[config.mk]
export PLATFORM = asap7
export DESIGN_NAME = mix_columns_iter_flat
export DESIGN_NICKNAME = d
export VERILOG_FILES = /design/src/rtl/aes_pkg.sv /design/src/rtl/mix_columns_iter_if.sv /design/src/rtl/mix_columns_iter_mix.sv /design/src/rtl/mix_columns_iter.sv /design/src/flat_wrapper.sv
export SDC_FILE = /design/constraint.sdc
export NUM_CORES = 1
export LEC_CHECK = 0
export ABC_CLOCK_PERIOD_IN_PS = 410
export BUFFER_PORTS_ARGS = -buffer_cell BUFx4_ASAP7_75t_R
export CAP_MARGIN = 20
export CORE_ASPECT_RATIO = 1.75
export CORE_UTILIZATION = 55
export CORNER = BC
export CTS_CLUSTER_DIAMETER = 40
export DETAILED_ROUTE_END_ITERATION = 8
export MAX_ROUTING_LAYER = M5
export PLACE_DENSITY = 0.82
export SETUP_SLACK_MARGIN = 50.0
export SLEW_MARGIN = 20
export SYNTH_ARGS = -nofsm -noshare
export SYNTH_HDL_FRONTEND = slang
export SYNTH_SLANG_ARGS = --single-unit
[constraint.sdc]
# times in ps, capacitances in fF
create_clock -name clk -period 410 [get_ports clk]
set_clock_uncertainty 15 [all_clocks]
set_input_delay 41 -clock clk [delete_from_list [all_inputs] [get_ports clk]]
set_output_delay 41 -clock clk [all_outputs]
set_load 1 [all_outputs]
[src/rtl/aes_pkg.sv]
// Shared AES constants, types and GF(2^8) helpers.
// Used by the iterative MixColumns slice.
package aes_pkg;

   localparam int NCOL = 4;
   localparam int BW = 8;
   localparam logic [7:0] AES_POLY = 8'h1B;

   typedef logic [127:0] state_t;
   typedef logic [31:0] word_t;
   typedef logic [BW-1:0] byte_t;

   typedef enum logic [1:0] {
      IDLE = 2'd0,
      BUSY = 2'd1,
      DONE = 2'd2
   } fsm_t;

   function automatic byte_t xtime(input byte_t b);
      return {b[BW-2:0], 1'b0} ^ (b[BW-1] ? AES_POLY : '0);
   endfunction

endpackage

[src/rtl/mix_columns_iter_if.sv]
// Valid/ready bundle between shift_rows, MixColumns and downstream.
// The inv bit exists only when MIX_COLUMNS_INV_EN is defined.
interface mix_columns_iter_if;
   import aes_pkg::*;

   logic   in_valid;
   logic   in_ready;
   state_t data_in;
   logic   out_valid;
   logic   out_ready;
   state_t data_out;
`ifdef MIX_COLUMNS_INV_EN
   logic   inv;

   modport master (
      output in_valid, data_in, out_ready, inv,
      input  in_ready, out_valid, data_out
   );
   modport slave (
      input  in_valid, data_in, out_ready, inv,
      output in_ready, out_valid, data_out
   );
`else
   modport master (
      output in_valid, data_in, out_ready,
      input  in_ready, out_valid, data_out
   );
   modport slave (
      input  in_valid, data_in, out_ready,
      output in_ready, out_valid, data_out
   );
`endif

endinterface

[src/rtl/mix_columns_iter_mix.sv]
// Single-column (Inv)MixColumns over GF(2^8), purely combinational.
// Row-0 byte sits at the column MSB.
module mix_single_column
   import aes_pkg::*;
(
   input  word_t col_in,
`ifdef MIX_COLUMNS_INV_EN
   input  logic  inv,
`endif
   output word_t col_out
);

   byte_t a  [4];
   byte_t x2 [4];
   byte_t x4 [4];
   byte_t x8 [4];
   byte_t fwd [4];
   byte_t bwd [4];

   always_comb begin
      for (int i = 0; i < 4; i++) begin
         a[i]  = col_in[31-8*i -: 8];
         x2[i] = xtime(a[i]);
         x4[i] = xtime(x2[i]);
         x8[i] = xtime(x4[i]);
      end
   end

   // Row r uses a rotated coefficient row, so index neighbours mod 4.
   always_comb begin
      for (int r = 0; r < 4; r++) begin
         fwd[r] = x2[r] ^ (x2[(r+1)%4] ^ a[(r+1)%4])
                ^ a[(r+2)%4] ^ a[(r+3)%4];
         bwd[r] = (x8[r] ^ x4[r] ^ x2[r])
                ^ (x8[(r+1)%4] ^ x2[(r+1)%4] ^ a[(r+1)%4])
                ^ (x8[(r+2)%4] ^ x4[(r+2)%4] ^ a[(r+2)%4])
                ^ (x8[(r+3)%4] ^ a[(r+3)%4]);
      end
   end

   always_comb begin
      col_out = '0;
      for (int r = 0; r < 4; r++) begin
`ifdef MIX_COLUMNS_INV_EN
         col_out[31-8*r -: 8] = inv ? bwd[r] : fwd[r];
`else
         col_out[31-8*r -: 8] = fwd[r];
`endif
      end
   end

`ifndef MIX_COLUMNS_INV_EN
   logic unused_bwd;
   always_comb begin
      unused_bwd = 1'b0;
      for (int r = 0; r < 4; r++) unused_bwd = unused_bwd ^ (^bwd[r]);
   end
`endif

endmodule

[src/rtl/mix_columns_iter.sv]
// Iterative AES MixColumns: one column per cycle, valid/ready on both sides.
// Define MIX_COLUMNS_INV_EN to add the per-state inv select (InvMixColumns).
module mix_columns_iter
   import aes_pkg::*;
(
   input  logic clk,
   input  logic rst,
   mix_columns_iter_if.slave bus
);

   localparam int CW = $clog2(NCOL);

   fsm_t          state_q, state_d;
   logic [CW-1:0] col_cnt;
   state_t        st_q;
   word_t         col_in, col_out;
   logic          accept;
   logic          inv_q;

   assign accept = bus.in_valid && bus.in_ready;

   always_ff @(posedge clk or posedge rst) begin
      if (rst) state_q <= IDLE;
      else     state_q <= state_d;
   end

   always_comb begin
      state_d = state_q;
      unique case (state_q)
         IDLE: if (accept) state_d = BUSY;
         BUSY: if (col_cnt == CW'(NCOL-1)) state_d = DONE;
         DONE: if (bus.out_ready) state_d = bus.in_valid ? BUSY : IDLE;
         default: state_d = IDLE;
      endcase
   end

   always_comb begin
      bus.in_ready  = 1'b0;
      bus.out_valid = 1'b0;
      bus.data_out  = '0;
      unique case (state_q)
         IDLE: bus.in_ready = 1'b1;
         BUSY: bus.in_ready = 1'b0;
         DONE: begin
            bus.in_ready  = bus.out_ready;
            bus.out_valid = 1'b1;
            bus.data_out  = st_q;
         end
         default: bus.in_ready = 1'b0;
      endcase
   end

   always_comb begin
      col_in = '0;
      for (int i = 0; i < NCOL; i++)
         if (col_cnt == CW'(i)) col_in = st_q[127-32*i -: 32];
   end

   // Counter only advances in BUSY, so its 3->0 wrap is the DONE edge.
   always_ff @(posedge clk or posedge rst) begin
      if (rst) begin
         st_q    <= '0;
         col_cnt <= '0;
         inv_q   <= 1'b0;
      end else if (accept) begin
         st_q    <= bus.data_in;
         col_cnt <= '0;
`ifdef MIX_COLUMNS_INV_EN
         inv_q   <= bus.inv;
`endif
      end else if (state_q == BUSY) begin
         for (int i = 0; i < NCOL; i++)
            if (col_cnt == CW'(i)) st_q[127-32*i -: 32] <= col_out;
         col_cnt <= col_cnt + 1'b1;
      end
   end

   mix_single_column u_mix (
      .col_in  (col_in),
`ifdef MIX_COLUMNS_INV_EN
      .inv     (inv_q),
`endif
      .col_out (col_out)
   );

`ifndef MIX_COLUMNS_INV_EN
   logic unused_inv;
   assign unused_inv = inv_q;
`endif

endmodule
[src/flat_wrapper.sv]
// flat-port wrapper written by rule: the top's interface ports become plain ports
module mix_columns_iter_flat import aes_pkg::*;
  (clk, rst, bus_in_valid, bus_data_in, bus_out_ready, bus_in_ready, bus_out_valid, bus_data_out);
  mix_columns_iter_if bus_i ();
  input  logic clk;
  input  logic rst;
  input wire logic [$bits(bus_i.in_valid)-1:0] bus_in_valid;
  input wire logic [$bits(bus_i.data_in)-1:0] bus_data_in;
  input wire logic [$bits(bus_i.out_ready)-1:0] bus_out_ready;
  output wire logic [$bits(bus_i.in_ready)-1:0] bus_in_ready;
  output wire logic [$bits(bus_i.out_valid)-1:0] bus_out_valid;
  output wire logic [$bits(bus_i.data_out)-1:0] bus_data_out;
  assign bus_i.in_valid = bus_in_valid;
  assign bus_i.data_in = bus_data_in;
  assign bus_i.out_ready = bus_out_ready;
  assign bus_in_ready = bus_i.in_ready;
  assign bus_out_valid = bus_i.out_valid;
  assign bus_data_out = bus_i.data_out;
  mix_columns_iter u_core (.clk(clk), .rst(rst), .bus(bus_i));
endmodule
[asap7_excerpts/config.mk]
# Some lines of asap7/config.mk
# A value set with ?= is a default, which the design's own settings replace.
export DONT_USE_CELLS          = *x1p*_ASAP7* *xp*_ASAP7*
export DONT_USE_CELLS          += SDF* ICG*
export PLACE_DENSITY ?= 0.60
export MIN_ROUTING_LAYER       ?= M2
export MIN_CLK_ROUTING_LAYER   ?= M4
export MAX_ROUTING_LAYER       ?= M7
[asap7_excerpts/tech.lef]
# Some lines of asap7/lef/asap7_tech_1x_201209.lef
LAYER M1
  TYPE ROUTING ;
  DIRECTION VERTICAL ;
  PITCH 0.036 ;
  WIDTH 0.018 ;
END M1
LAYER M2
  TYPE ROUTING ;
  DIRECTION HORIZONTAL ;
  WIDTH 0.018 ;
  PITCH 0.045 0.036 ;
END M2
LAYER M3
  TYPE ROUTING ;
  DIRECTION VERTICAL ;
  PITCH 0.036 ;
  WIDTH 0.018 ;
END M3
LAYER M4
  TYPE ROUTING ;
  DIRECTION HORIZONTAL ;
  PITCH 0.048 ;
  WIDTH 0.024 ;
END M4
LAYER M5
  TYPE ROUTING ;
  DIRECTION VERTICAL ;
  PITCH 0.048 ;
  WIDTH 0.024 ;
END M5
LAYER M6
  TYPE ROUTING ;
  DIRECTION HORIZONTAL ;
  PITCH 0.064 ;
  WIDTH 0.032 ;
END M6
LAYER M7
  TYPE ROUTING ;
  DIRECTION VERTICAL ;
  PITCH 0.064 ;
  WIDTH 0.032 ;
  TYPE ROUTING ;
  DIRECTION VERTICAL ;
END M7
# Some lines of asap7/lef/asap7sc7p5t_28_R_1x_220121a.lef
SITE asap7sc7p5t
  CLASS CORE ;
  SIZE 0.054 BY 0.270 ;
END asap7sc7p5t
[asap7_excerpts/setRC.tcl]
# Some lines of asap7/setRC.tcl
# Resistance in kohm and capacitance in fF, per um of wire. Final timing uses extracted values instead.
set_layer_rc -layer M2 -resistance 4.62311E-02 -capacitance 1.84542E-01
set_layer_rc -layer M3 -resistance 3.63251E-02 -capacitance 1.53955E-01
set_layer_rc -layer M4 -resistance 2.03083E-02 -capacitance 1.89434E-01
set_layer_rc -layer M5 -resistance 1.93005E-02 -capacitance 1.71593E-01
set_layer_rc -layer M6 -resistance 1.18619E-02 -capacitance 1.76146E-01
set_layer_rc -layer M7 -resistance 1.25311E-02 -capacitance 1.47030E-01
set_wire_rc -signal -resistance 3.23151E-02 -capacitance 1.73323E-01
set_wire_rc -clock -resistance 5.13971E-02 -capacitance 1.44549E-01
[asap7_excerpts/cells.lib]
/* An excerpt, not the whole library; the values are those that the flow read. Cells: for some kinds
   of gate, the type with the most instances after synthesis (run 1). It also covers part of the
   worst setup path after synthesis (run 1). Some of that path's arcs have their delay table, with
   only the index points near the path's slews and loads. Of an arc's conditions, only those that
   set its delay on the path are kept. All files have the units and conditions of the first. Other
   cells, attributes and tables are omitted. */
/* asap7/lib/NLDM/asap7sc7p5t_AO_RVT_FF_nldm_211120.lib.gz */
library (asap7sc7p5t_AO_RVT_FF_nldm_211120) {
  delay_model : table_lookup;
  capacitive_load_unit (1,ff);
  leakage_power_unit : "1pW";
  time_unit : "1ps";
  voltage_unit : "1V";
  nom_temperature : 0;
  nom_voltage : 0.77;
  operating_conditions (PVT_0P77V_0C) {
    process : 1;
    temperature : 0;
    voltage : 0.77;
  }
  cell (AOI21x1_ASAP7_75t_R) {
    area : 0.11664;
    leakage_power () {
      value : 80.7926;
    }
    pin (Y) {
      direction : output;
      function : "(!A1 * !B) + (!A2 * !B)";
      max_capacitance : 23.04;
    }
    pin (A1) {
      direction : input;
      capacitance : 1.23979;
      rise_capacitance : 1.22328;
      fall_capacitance : 1.23979;
    }
    pin (A2) {
      direction : input;
      capacitance : 1.08977;
      rise_capacitance : 1.08884;
      fall_capacitance : 1.08977;
    }
    pin (B) {
      direction : input;
      capacitance : 1.24162;
      rise_capacitance : 1.24162;
      fall_capacitance : 1.23913;
    }
  }
}
/* asap7/lib/NLDM/asap7sc7p5t_INVBUF_RVT_FF_nldm_220122.lib.gz */
library (asap7sc7p5t_INVBUF_RVT_FF_nldm_211120) {
  lu_table_template (delay_template_7x7_x1) {
    variable_1 : input_net_transition;
    variable_2 : total_output_net_capacitance;
  }
  cell (BUFx12f_ASAP7_75t_R) {
    area : 0.26244;
    pin (Y) {
      direction : output;
      function : "A";
      max_capacitance : 368.64;
      timing () {
        related_pin : "A";
        timing_sense : positive_unate;
        timing_type : combinational;
        cell_rise (delay_template_7x7_x1) {
          index_1 ("10, 20, 40");
          index_2 ("11.52, 23.04, 46.08");
          values ( \
            "15.1454, 18.3575, 24.2125", \
            "17.655, 20.8807, 26.7487", \
            "21.0962, 24.3763, 30.2871" \
          );
        }
      }
    }
    pin (A) {
      direction : input;
      capacitance : 2.60175;
      rise_capacitance : 2.60175;
      fall_capacitance : 2.59691;
    }
  }
  cell (BUFx6f_ASAP7_75t_R) {
    area : 0.1458;
    pin (Y) {
      direction : output;
      function : "A";
      max_capacitance : 184.32;
      timing () {
        related_pin : "A";
        timing_sense : positive_unate;
        timing_type : combinational;
        cell_rise (delay_template_7x7_x1) {
          index_1 ("5, 10, 20, 40");
          index_2 ("2.88, 5.76, 11.52");
          values ( \
            "11.1796, 12.8783, 15.8158", \
            "12.7552, 14.4453, 17.3573", \
            "15.2904, 17.0001, 19.9247", \
            "18.7636, 20.5212, 23.5191" \
          );
        }
      }
    }
    pin (A) {
      direction : input;
      capacitance : 1.33316;
      rise_capacitance : 1.33316;
      fall_capacitance : 1.32962;
    }
  }
  cell (INVx1_ASAP7_75t_R) {
    area : 0.04374;
    leakage_power () {
      value : 32.6162;
    }
    pin (Y) {
      direction : output;
      function : "!A";
      max_capacitance : 46.08;
    }
    pin (A) {
      direction : input;
      capacitance : 0.683716;
      rise_capacitance : 0.683678;
      fall_capacitance : 0.683716;
    }
  }
}
/* asap7/lib/NLDM/asap7sc7p5t_OA_RVT_FF_nldm_211120.lib.gz */
library (asap7sc7p5t_OA_RVT_FF_nldm_211120) {
  lu_table_template (delay_template_7x7_x1) {
    variable_1 : input_net_transition;
    variable_2 : total_output_net_capacitance;
  }
  cell (OAI21x1_ASAP7_75t_R) {
    area : 0.11664;
    pin (Y) {
      direction : output;
      function : "(!A1 * !A2) + (!B)";
      max_capacitance : 46.08;
      timing () {
        related_pin : "A1";
        timing_sense : negative_unate;
        timing_type : combinational;
        cell_rise (delay_template_7x7_x1) {
          index_1 ("10, 20, 40");
          index_2 ("0.72, 1.44");
          values ( \
            "9.12952, 11.0154", \
            "11.6419, 13.9745", \
            "15.0582, 18.0923" \
          );
        }
      }
    }
    pin (A1) {
      direction : input;
      capacitance : 1.23921;
      rise_capacitance : 1.23921;
      fall_capacitance : 1.22492;
    }
    pin (A2) {
      direction : input;
      capacitance : 1.07892;
      rise_capacitance : 1.07761;
      fall_capacitance : 1.07892;
    }
    pin (B) {
      direction : input;
      capacitance : 1.37889;
      rise_capacitance : 1.37827;
      fall_capacitance : 1.37889;
    }
  }
}
/* asap7/lib/NLDM/asap7sc7p5t_SIMPLE_RVT_FF_nldm_211120.lib.gz */
library (asap7sc7p5t_SIMPLE_RVT_FF_nldm_250407) {
  lu_table_template (delay_template_7x7) {
    variable_1 : input_net_transition;
    variable_2 : total_output_net_capacitance;
  }
  cell (NAND2x1_ASAP7_75t_R) {
    area : 0.08748;
    pin (Y) {
      direction : output;
      function : "(!A) + (!B)";
      max_capacitance : 46.08;
      timing () {
        related_pin : "A";
        timing_sense : negative_unate;
        timing_type : combinational;
        cell_fall (delay_template_7x7) {
          index_1 ("10, 20");
          index_2 ("0.72, 1.44");
          values ( \
            "6.52672, 8.19198", \
            "7.63134, 9.55224" \
          );
        }
      }
    }
    pin (A) {
      direction : input;
      capacitance : 1.07898;
      rise_capacitance : 1.07898;
      fall_capacitance : 1.04531;
    }
    pin (B) {
      direction : input;
      capacitance : 1.08055;
      rise_capacitance : 1.07894;
      fall_capacitance : 1.08055;
    }
  }
  cell (NOR2x1_ASAP7_75t_R) {
    area : 0.08748;
    cell_leakage_power : 45.8729;
    leakage_power () {
      value : 45.8729;
    }
    pin (Y) {
      direction : output;
      function : "(!A * !B)";
      max_capacitance : 46.08;
      timing () {
        related_pin : "B";
        timing_sense : negative_unate;
        timing_type : combinational;
        cell_rise (delay_template_7x7) {
          index_1 ("10, 20, 40");
          index_2 ("1.44, 2.88");
          values ( \
            "9.4301, 13.2457", \
            "11.9025, 16.3684", \
            "15.1058, 20.9371" \
          );
        }
      }
    }
    pin (A) {
      direction : input;
      capacitance : 1.08944;
      rise_capacitance : 1.05275;
      fall_capacitance : 1.08944;
    }
    pin (B) {
      direction : input;
      capacitance : 1.10419;
      rise_capacitance : 1.10419;
      fall_capacitance : 1.10223;
    }
  }
  cell (XNOR2x2_ASAP7_75t_R) {
    area : 0.16038;
    pin (Y) {
      direction : output;
      function : "(A * B) + (!A * !B)";
      max_capacitance : 92.16;
      timing () {
        related_pin : "B";
        timing_sense : negative_unate;
        timing_type : combinational;
        when : "!A";
        cell_fall (delay_template_7x7) {
          index_1 ("5, 10, 20, 40");
          index_2 ("1.44, 2.88, 5.76, 11.52");
          values ( \
            "24.56, 27.1547, 31.4057, 38.8004", \
            "25.7601, 28.3497, 32.6001, 39.9901", \
            "27.6704, 30.2613, 34.5213, 41.9206", \
            "30.3133, 32.8804, 37.1038, 44.4967" \
          );
        }
      }
    }
    pin (A) {
      direction : input;
      capacitance : 1.08224;
      rise_capacitance : 1.07583;
      fall_capacitance : 1.08224;
    }
    pin (B) {
      direction : input;
      capacitance : 1.01434;
      rise_capacitance : 1.01434;
      fall_capacitance : 0.918217;
    }
  }
}
/* asap7/lib/NLDM/asap7sc7p5t_SEQ_RVT_FF_nldm_220123.lib */
library (asap7sc7p5t_SEQ_RVT_FF_nldm_220123) {
  lu_table_template (delay_template_7x7) {
    variable_1 : input_net_transition;
    variable_2 : total_output_net_capacitance;
  }
  cell (DFFASRHQNx1_ASAP7_75t_R) {
    area : 0.37908;
    leakage_power () {
      value : 190.671;
    }
    pin (QN) {
      direction : output;
      function : "IQN";
      max_capacitance : 46.08;
      timing () {
        related_pin : "CLK";
        timing_sense : non_unate;
        timing_type : rising_edge;
        cell_rise (delay_template_7x7) {
          index_1 ("5, 10");
          index_2 ("0.72, 1.44");
          values ( \
            "36.9439, 40.4758", \
            "38.459, 42.001" \
          );
        }
      }
    }
    pin (CLK) {
      direction : input;
      capacitance : 0.503152;
      rise_capacitance : 0.503152;
      fall_capacitance : 0.502958;
    }
    pin (D) {
      direction : input;
      capacitance : 0.623429;
      rise_capacitance : 0.623429;
      fall_capacitance : 0.620511;
    }
    pin (RESETN) {
      direction : input;
      capacitance : 0.802909;
      rise_capacitance : 0.802909;
      fall_capacitance : 0.800303;
    }
    pin (SETN) {
      direction : input;
      capacitance : 1.16446;
      rise_capacitance : 1.16211;
      fall_capacitance : 1.16446;
    }
    ff (IQN,IQNN) {
      clear : "!SETN";
      clocked_on : "CLK";
      next_state : "!D";
      preset : "!RESETN";
    }
  }
}
The excerpt's cells in the synthesized netlist (run 1)

Instances and area:

| cell type        | count | area (µm²) |
|---|---|---|
| INVx1            | 133   | 5.817 |
| DFFASRHQNx1      | 132   | 50.039 |
| AOI21x1          | 102   | 11.897 |
| NOR2x1           | 83    | 7.261 |
| NAND2x1          | 64    | 5.599 |
| XNOR2x2          | 55    | 8.821 |
| OAI21x1          | 14    | 1.633 |
| BUFx6f           | 6     | 0.875 |
| BUFx12f          | 2     | 0.525 |
| other types (24) | 441   | 52.619 |
| all cells        | 1,032 | 145.086 |

Worst setup path after synthesis (run 1), arc by arc

No wires, ideal clock.

Path kind: reg-to-reg
Launch clock arrival: 0.0 ps

Arc by arc:

| cell type   | timing arc | edge in and out | slew at the input (ps) | fanout | load (fF) | cell delay (ps) | arrival at the output (ps) |
|---|---|---|---|---|---|---|---|
| DFFASRHQNx1 | CLK to QN  | rise to rise    | 0.0                    | 1      | 1.33      | 38.4            | 38.4 |
| BUFx6f      | A to Y     | rise to rise    | 17.7                   | 7      | 8.59      | 17.8            | 56.3 |
| BUFx12f     | A to Y     | rise to rise    | 12.2                   | 10     | 12.56     | 16.0            | 72.3 |
| BUFx6f      | A to Y     | rise to rise    | 11.1                   | 10     | 6.62      | 15.2            | 87.4 |
| NAND2x1     | A to Y     | rise to fall    | 10.0                   | 1      | 0.43      | 5.9             | 93.3 |
| OA211x2     | B to Y     | fall to fall    | 8.9                    | 1      | 1.10      | 26.1            | 119.4 |
| NOR2x1      | B to Y     | fall to rise    | 10.4                   | 2      | 2.03      | 11.1            | 130.5 |
| XNOR2x2     | B to Y     | rise to fall    | 15.8                   | 2      | 2.76      | 29.2            | 159.8 |
| XOR2x2      | B to Y     | fall to rise    | 11.9                   | 1      | 1.01      | 25.2            | 184.9 |
| XNOR2x2     | B to Y     | rise to fall    | 7.8                    | 4      | 4.79      | 30.7            | 215.6 |
| OAI21x1     | A1 to Y    | fall to rise    | 16.9                   | 1      | 0.62      | 10.6            | 226.2 |

Arrival: 226.2 ps
Required time: 379.8 ps
Setup slack: 153.7 ps

==> results of run 1 <==
==> final cells by class <==
cell class	count	area, um2	share of cell area [%]
sequential	132	50.04	25.17
inverter	133	5.876	2.955
tap	158	4.607	2.317
clock buffer	27	6.605	3.322
tie	132	5.774	2.904
multi-input combinational	686	82.32	41.41
clock inverter	3	0.2187	0.1100
timing repair buffer	482	43.38	21.82
==> routing by layer <==
layer  vias to the layer above  wire length [um]
M1                        4383                 -
M2                        6900              1287
M3                        1142              2387
M4                         167               488
M5                           0               158
M6                           0                 0
M7                           -                 0
==> worst paths after layout <==
kind	start	endpoint	depth (start not counted)
worst max-delay path	u_core.state_q[1]	bus_data_out[49]	5
worst min-delay path	bus_data_in[38]	u_core.st_q[38]	3
worst max register to register	u_core.col_cnt[0]	u_core.st_q[92]	8
worst min register to register	u_core.st_q[67]	u_core.st_q[67]	3
max in group asynchronous	rst	u_core.st_q[16]	4
min in group asynchronous	rst	u_core.st_q[98]	3
==> state kept, by name, summed over array words and instances (netlist names) <==
signal	count
u_core.col_cnt	2
u_core.st_q	128
u_core.state_q	2
==> cells by family (layout without fill, tap and decap cells) <==
family,count (synthesis),after routing,share of synthesized area [%]
AOI/OAI and AO/OA,322,322,27.57
DFF,132,132,34.49
other,1,132,0.03015
and+or+nand+nor,248,248,15.83
xor gates and xnor gates,116,116,13.30
buffers and inverters,213,645,8.793
==> Yosys cell counts, drive strengths merged <==
master	count	area, um2
AND2	4	0.3499
OR2	4	0.3499
XOR2	23	3.820
OAI22	45	6.561
XNOR2	93	15.47
AND4	2	0.2041
AO21	11	0.9769
OR3	2	0.1895
NAND2	66	5.890
OAI21	14	1.633
AND3	68	5.949
INV	133	5.817
BUF	80	6.940
TIEHI	1	0.04374
OA211	63	7.348
AO32	1	0.1166
AOI21	102	11.90
AO22	65	8.529
AOI22	14	2.041
OA21	3	0.3062
DFFASRHQN	132	50.04
AO221	4	0.5832
NOR2	102	10.03
==> per-stage QoR <==
stage	std cells	utilization, %	area, um2	setup WS [ps]
3_5_place_dp	1526	68.22	177.6	101.0
6_report	1753	76.38	198.8	66.74
5_1_grt	1753	76.38	198.8	57.40
3_3_place_gp	1526	68.22	177.6	104.6
4_1_cts	1749	76.25	198.5	63.47
2_1_floorplan	1163	-	150.8	108.1
==> worst max-delay path, cell delays in order, from the launching register on <==
cell         delay [ps]
DFFASRHQNx1          52
INVx2                35
NAND2x2              48
BUFx6f               30
NOR2x1               13
BUFx4                21
==> timing repair <==
item                                   CTS  global route
setup endpoints to repair                0             1
hold buffers                           193             1
setup buffers                            0             3
endpoints found under the hold margin  132             1
==> flow_metrics.env, run 1 <==
export IMPL_worstSetupStartpointType="flip-flop"
export IMPL_first_global_vias=11688
export IMPL_ys_seq_area_share_pct=34.49
export IMPL_grt_util_m2_pct=32.21
export IMPL_cts_tree="done"
export IMPL_path_class="reg2out"
export IMPL_regToRegSetupSlack_ps=88
export IMPL_critPathArrivalTime_ps=287
export IMPL_grt_pass1_wl_um=6565
export IMPL_htree_num_levels=4
export IMPL_overflow=0
export IMPL_cts_buffer_depth=2
export IMPL_core_um2=260.3
export IMPL_n_fill_cell=1247
export IMPL_status="finished, final reports clean"
export IMPL_final_cell_mix="261 x BUFx4, 199 x BUFx2, 132 x DFFASRHQNx1, 132 x TIEHIx1, 130 x INVx1"
export IMPL_pin_count=262
export IMPL_clk_pin_slew_worst_paths_ps=9
export IMPL_synth_cells=1032
export IMPL_cts_buffers=17
export IMPL_hold_viol=0
export IMPL_syn_mean_instance_area_um2=0.1406
export IMPL_maxCapViolCount=0
export IMPL_die_height_um=23.49
export IMPL_rows=79
export IMPL_cts_sinks=132
export IMPL_dieArea_um2=335.3
export IMPL_use_m4_pct=2.841
export IMPL_viasPerCell=7.183
export IMPL_worst_setup_path_end_kind="primary output"
export IMPL_dr_pass1_iters=4
export IMPL_drive_above_1_share_pct=42.82
export IMPL_finalCriticalPeriod_ps=343.3
export IMPL_area_delta_synth_final_pct=37.03
export IMPL_ant_nets=0
export IMPL_port_buffers=261
export IMPL_rsz0062_at_grt="false"
export IMPL_cts_repair_resized=0
export IMPL_nets=1716
export IMPL_start_util_pct=55.74
export IMPL_busiest_layer="M3"
export IMPL_synth_seq_cells=132
export IMPL_clockRootBuffer="BUFx8"
export IMPL_holdCritPathClass="in2reg"
export IMPL_layout_commonest_cell="BUFx4"
export IMPL_yosys_warnings=1
export IMPL_worst_pin_slew_ps=197.6
export IMPL_whs_ps=3.646
export IMPL_fin_tns_setup_ps=0
export IMPL_fmax_mhz=2913
export IMPL_netlist_cell_type_count=33
export IMPL_drtIter0Drc=293
export IMPL_wl_um=4321
export IMPL_grt_max_degree=69
export IMPL_avgRoutedWirePerCell_um=2.465
export IMPL_diodes=0
export IMPL_drcViolationCount=0
export IMPL_synth_area_um2=145.1
export IMPL_drv_slew=0
export IMPL_use_m3_pct=36.62
export IMPL_track_usage_pct=20.55
export IMPL_period_share_pct=83.72
export IMPL_place_detailed_hpwl_um=3066
export IMPL_cp_max_fo=24
export IMPL_finalSetupViolations=0
export IMPL_slew_headroom_pct=38.26
export IMPL_globalplace_congestion=0.7072
export IMPL_cp_data_required_time_ps=354
export IMPL_clk_latency_ps=62
export IMPL_via_count=12592
export IMPL_die_width_um=14.28
Power of run 1 is not shown: default switching activity piles up to over one toggle a cycle in this logic, so the estimate is an artifact.
==> inputs of run 2 (changes only) <==
- ABC_CLOCK_PERIOD_IN_PS: 410 -> 315
- CORE_UTILIZATION: 55 -> 51
- PLACE_DENSITY: 0.82 -> 0.8
- clock period: 410 -> 315 ps (I/O delays scaled with it)
==> run 2 against run 1 <==
  * Utilization fell by 0.19 points
  * Hold slack got worse by 3.1 ps
  * Wire length rose by 10%
  * Critical path depth rose by 4
  * Cell area rose by 7.7%
  * Cell count rose by 9.0%
  * Setup slack got worse by 23 ps
  * First-iteration DRC count rose by 10%
  * Sequential share of layout area fell by 1.8 points
  * Largest cell class unchanged
==> flow_metrics.env, run 2 (synthesis gave the netlist of run 1 again) <==
export IMPL_status="finished, final reports clean"
export IMPL_start_util_pct=51.64
export IMPL_whs_ps=0.5556
export IMPL_clk_pin_slew_worst_paths_ps=9
export IMPL_placed_area_um2=179.8
export IMPL_reg_top3="u_core.st_q: 128 flops, u_core.col_cnt: 2 flops, u_core.state_q: 2 flops"
export IMPL_regMostFlops="u_core.st_q"
export IMPL_fin_tns_setup_ps=0
export IMPL_drtIter0Drc=323
export IMPL_clk_latency_ps=62
export IMPL_finalSetupViolations=0
export IMPL_reg2reg_from="u_core.col_cnt[0]"
export IMPL_cts_sinks=132
export IMPL_port_buffers=261
export IMPL_holdCritPathClass="in2reg"
export IMPL_wl_um=4761
export IMPL_ant_nets=0
export IMPL_grt_max_degree=58
export IMPL_rows=82
export IMPL_clockRootBuffer="BUFx8"
export IMPL_worst_setup_path_end_kind="flip-flop"
export IMPL_rsz0062_at_grt="true"
export IMPL_fmax_mhz=3685
export IMPL_maxCapViolCount=0
export IMPL_die_width_um=14.75
export IMPL_nets=1866
export IMPL_largest_reg_flops=128
export IMPL_path_class="reg2reg"
export IMPL_final_cell_mix="307 x BUFx2, 261 x BUFx4, 132 x DFFASRHQNx1, 132 x TIEHIx1, 129 x INVx1"
export IMPL_drive_above_1_share_pct=48.85
export IMPL_cts_buffers=17
export IMPL_overflow=0
export IMPL_globalplace_congestion=0.7306
export IMPL_cp_max_fo=19
export IMPL_avgRoutedWirePerCell_um=2.493
export IMPL_drcViolationCount=0
export IMPL_hold_start="bus_data_in[19]"
export IMPL_reg2reg_depth=9
export IMPL_cts_tree="done"
export IMPL_dr_pass1_iters=4
export IMPL_r2r_end="u_core.st_q[58]"
export IMPL_slew_headroom_pct=49.11
export IMPL_whs_path_depth=5
export IMPL_period_share_pct=86.16
export IMPL_layout_commonest_cell="BUFx2"
export IMPL_die_height_um=24.31
export IMPL_worstSetupStartpointType="flip-flop"
export IMPL_track_usage_pct=20.68
export IMPL_first_global_vias=12497
export IMPL_viasPerCell=6.995
export IMPL_cp_data_required_time_ps=343
export IMPL_final_area_um2=214.0
export IMPL_drv_slew=0
export IMPL_grt_pass1_wl_um=6941
export IMPL_area_delta_synth_final_pct=47.52
export IMPL_pin_count=262
export IMPL_diodes=0
export IMPL_finalCriticalPeriod_ps=271.4
export IMPL_dieArea_um2=358.6
export IMPL_regToRegSetupSlack_ps=44
export IMPL_core_um2=281.0
export IMPL_worst_pin_slew_ps=162.8
export IMPL_holdPathEnd="u_core.st_q[19]"
export IMPL_htree_num_levels=4
export IMPL_via_count=13360
export IMPL_cts_buffer_depth=2
export IMPL_hold_viol=0
export IMPL_place_detailed_hpwl_um=3289
export IMPL_critPathArrivalTime_ps=299
run 2: cell count changes in the layout (fill, tap and decap cells not counted), sizes merged:
cell,previous run,this run
INV,136,134
BUF,509,662
run 2: per-layer routing:
metal	vias up	wire length (um)	part of all wire, %	GRT usage [%]
M1	4684	-	-	-
M2	7272	1333	28	31.68
M3	1227	2637	55	36.01
M4	177	586	12	3.810
M5	0	203	4.3	5.116
M6	0	0	0	-
M7	-	0	0	-
run 2: area by class of cell:
type                    instances  area (um2)
well taps                     164       4.782
inverters                     133       5.890
clock inverters                 1     0.07290
tie cells                     132       5.774
clock buffers                  30       7.203
repair buffers                632       56.86
multi-input cells             686       83.41
flip-flops and latches        132       50.04
fillers                      1244       66.92
run 2: repair_timing:
| action | 4_1_cts | 5_1_grt |
|---|---|---|
| hold buffers | 301 | 0 |
| setup endpoints to repair | 182 | 196 |
| pin swaps | 6 | 29 |
| hold endpoints to repair | 178 | 0 |
| gates resized for setup | 31 | 33 |
| setup buffers | 7 | 15 |
| gates cloned | 1 | 3 |
run 2: critical path, cell delays in order (launching register included):
cell	delay [ps]
DFFASRHQNx1	42
BUFx6f	20
BUFx6f	21
NAND2x1	7
OA211x2	29
NOR2x2	15
XNOR2x2	32
XOR2x2	26
XNOR2x2	32
OAI21x1	12
run 2: metrics by stage:
stage	utilization (%)	std cells	setup WS, ps
final	76.18	1910	43.60
after global placement	64.00	1552	39.88
after global routing	76.18	1910	40.97
after detailed placement	64.00	1552	38.99
after floorplan	-	1163	58.67
after CTS	74.92	1892	46.89
run 2: worst max-delay path by stage:
| stage | start | endpoint | slack, ps |
|---|---|---|---|
| finish | u_core.col_cnt[0] | u_core.st_q[58] | 44 |
| detailed placement | u_core.col_cnt[0] | u_core.st_q[63] | 39 |
| CTS | u_core.col_cnt[0] | u_core.st_q[91] | 47 |
| global route | u_core.col_cnt[0] | u_core.st_q[125] | 41 |
| floorplan | u_core.col_cnt[0] | u_core.st_q[58] | 59 |
| global placement | u_core.col_cnt[0] | u_core.st_q[63] | 40 |
Power of run 2 is left out for the same reason.
==> inputs of run 3 (changes only) <==
- GPL_TIMING_DRIVEN: default -> 0
==> run 3 against run 2 <==
  * Fmax fell by 2.0%
  * Clock-buffer cell count up 2
  * Flip-flop and latch count did not move
  * Cell area grew 3.8%
  * Setup slack worse by 5.4 ps
  * First-iteration DRC count up 9.3%
  * Die area unchanged
  * Non-clock buffer count rose by 85
  * Sequential share of layout area shrank 0.87 points
  * Register-to-register slack got worse by 5 ps
  * Critical endpoint is now u_core.st_q[36]
  * Highest routed layer unchanged
==> flow_metrics.env, run 3 (synthesis gave the netlist of run 1 again) <==
export IMPL_status="finished, final reports clean"
export IMPL_maxCapViolCount=0
export IMPL_n_fill_cell=1203
export IMPL_cts_tree="done"
export IMPL_final_cell_mix="351 x BUFx2, 262 x BUFx4, 132 x DFFASRHQNx1, 132 x TIEHIx1, 129 x INVx1"
export IMPL_worstSetupStartpointType="flip-flop"
export IMPL_largest_reg_flops=128
export IMPL_cts_sinks=132
export IMPL_path_common_cell="XNOR2x1"
export IMPL_fmax_mhz=3612
export IMPL_overflow=0
export IMPL_cp_slowest_stage_delay_ps=41
export IMPL_diodes=0
export IMPL_period_share_pct=87.89
export IMPL_via_count=14319
export IMPL_start_util_pct=51.64
export IMPL_worst_pin_slew_ps=124.9
export IMPL_crit_slowest_cell="DFFASRHQNx1"
export IMPL_area_delta_synth_final_pct=53.19
export IMPL_reg_top3="u_core.st_q: 128 flops, u_core.col_cnt: 2 flops, u_core.state_q: 2 flops"
export IMPL_place_detailed_hpwl_um=3856
export IMPL_worst_setup_path_end_kind="flip-flop"
export IMPL_multi_input_area_um2=83.19
export IMPL_die_width_um=14.75
export IMPL_clockRootBuffer="BUFx8"
export IMPL_clk_pin_slew_worst_paths_ps=9
export IMPL_clk_latency_ps=62
export IMPL_regMostFlops="u_core.st_q"
export IMPL_hold_viol=0
export IMPL_placedCellCount=1590
export IMPL_nets=1951
export IMPL_globalplace_congestion=0.7929
export IMPL_wl_um=5489
export IMPL_cp_max_fo=8
export IMPL_first_global_vias=12982
export IMPL_finalSetupViolations=0
export IMPL_rsz0062_at_grt="true"
export IMPL_cp_data_required_time_ps=343
export IMPL_grt_pass1_wl_um=7648
export IMPL_critPathArrivalTime_ps=305
export IMPL_core_um2=281.0
export IMPL_finalNonFillerCells=1996
export IMPL_fin_tns_setup_ps=0
export IMPL_crit_buf_inv=3
export IMPL_path_class="reg2reg"
export IMPL_cp_top_family="XOR/XNOR gates"
export IMPL_viasPerCell=7.174
export IMPL_dieArea_um2=358.6
export IMPL_pin_count=262
export IMPL_track_usage_pct=23.56
export IMPL_holdCritPathClass="in2reg"
export IMPL_cp_cell_sequence="BUFx6f, BUFx12f, BUFx4, OA211x2, NOR2x2, XNOR2x1, XNOR2x2, XNOR2x1, AOI21x1"
export IMPL_drv_slew=0
export IMPL_avgRoutedWirePerCell_um=2.750
export IMPL_die_height_um=24.31
export IMPL_slew_headroom_pct=60.97
export IMPL_cts_buffers=17
export IMPL_drcViolationCount=0
export IMPL_port_buffers=261
export IMPL_ant_nets=0
export IMPL_seq_area_um2=50.04
export IMPL_finalCriticalPeriod_ps=276.8
export IMPL_cts_buffer_depth=2
export IMPL_drtIter0Drc=353
export IMPL_dr_pass1_iters=4
export IMPL_layout_commonest_cell="BUFx2"
export IMPL_rows=82
export IMPL_drive_above_1_share_pct=51.04
export IMPL_htree_num_levels=4
export IMPL_grt_max_degree=56
==> run 3: cell count changes in the layout (fill, tap and decap cells not counted), sizes merged <==
cell  previous run  this run
BUF            662       749
INV            134       133
==> run 3: repair_timing <==
action / in CTS / in global routing
cloned: 3 / 5
pin swaps: 57 / 44
endpoints found under the setup margin: 216 / 223
hold buffers: 314 / 0
resized for setup: 65 / 35
hold endpoints to repair: 159 / 0
setup buffers: 32 / 20
==> run 3: routing by layer <==
| layer | vias to the layer above | GRT usage, % | wire length [um] |
|---|---|---|---|
| M1 | 4852 | - | - |
| M2 | 7609 | 35.60 | 1448 |
| M3 | 1596 | 40.17 | 2923 |
| M4 | 262 | 4.530 | 769 |
| M5 | 0 | 7.323 | 347 |
| M6 | 0 | - | 0 |
| M7 | - | - | 0 |
==> run 3: area by class of cell <==
type	count	share of cell area, %
clock buffer	32	3.418
timing repair buffer	637	25.13
multi-input combinational	686	37.43
tie	132	2.598
buffer	80	4.100
tap	164	2.152
inverter	133	2.657
sequential	132	22.51
==> run 3: worst min-delay path: cells and delay by family <==
kind                   cells  cell delay, ps
AOI/OAI and AO/OA          2              14
buffers and inverters      3              41
==> run 3: worst paths after layout <==
kind | startpoint | to | slack, ps | depth (start not counted)
worst max-delay path | u_core.col_cnt[0] | u_core.st_q[36] | 38 | 9
worst min-delay path | bus_data_in[73] | u_core.st_q[73] | 3 | 5
worst max register to register | u_core.col_cnt[0] | u_core.st_q[36] | 38 | 9
worst min register to register | u_core.st_q[8] | u_core.st_q[8] | 36 | 3
max in group asynchronous | rst | u_core.st_q[49] | 233 | 5
min in group asynchronous | rst | u_core.st_q[98] | 4 | 5
==> run 3: metrics by stage <==
step,instance area [um2],util (%),setup slack [ps],hold WS (ps)
finish,222.3,79.11,38.16,2.568
global route,222.3,79.11,32.26,0.6888
CTS,218.5,77.78,41.70,0.06165
detailed placement,182.9,65.11,24.84,29.65
global placement,182.3,64.87,26.56,29.62
floorplan,150.8,-,58.67,11.80
Power of run 3 is left out for the same reason.
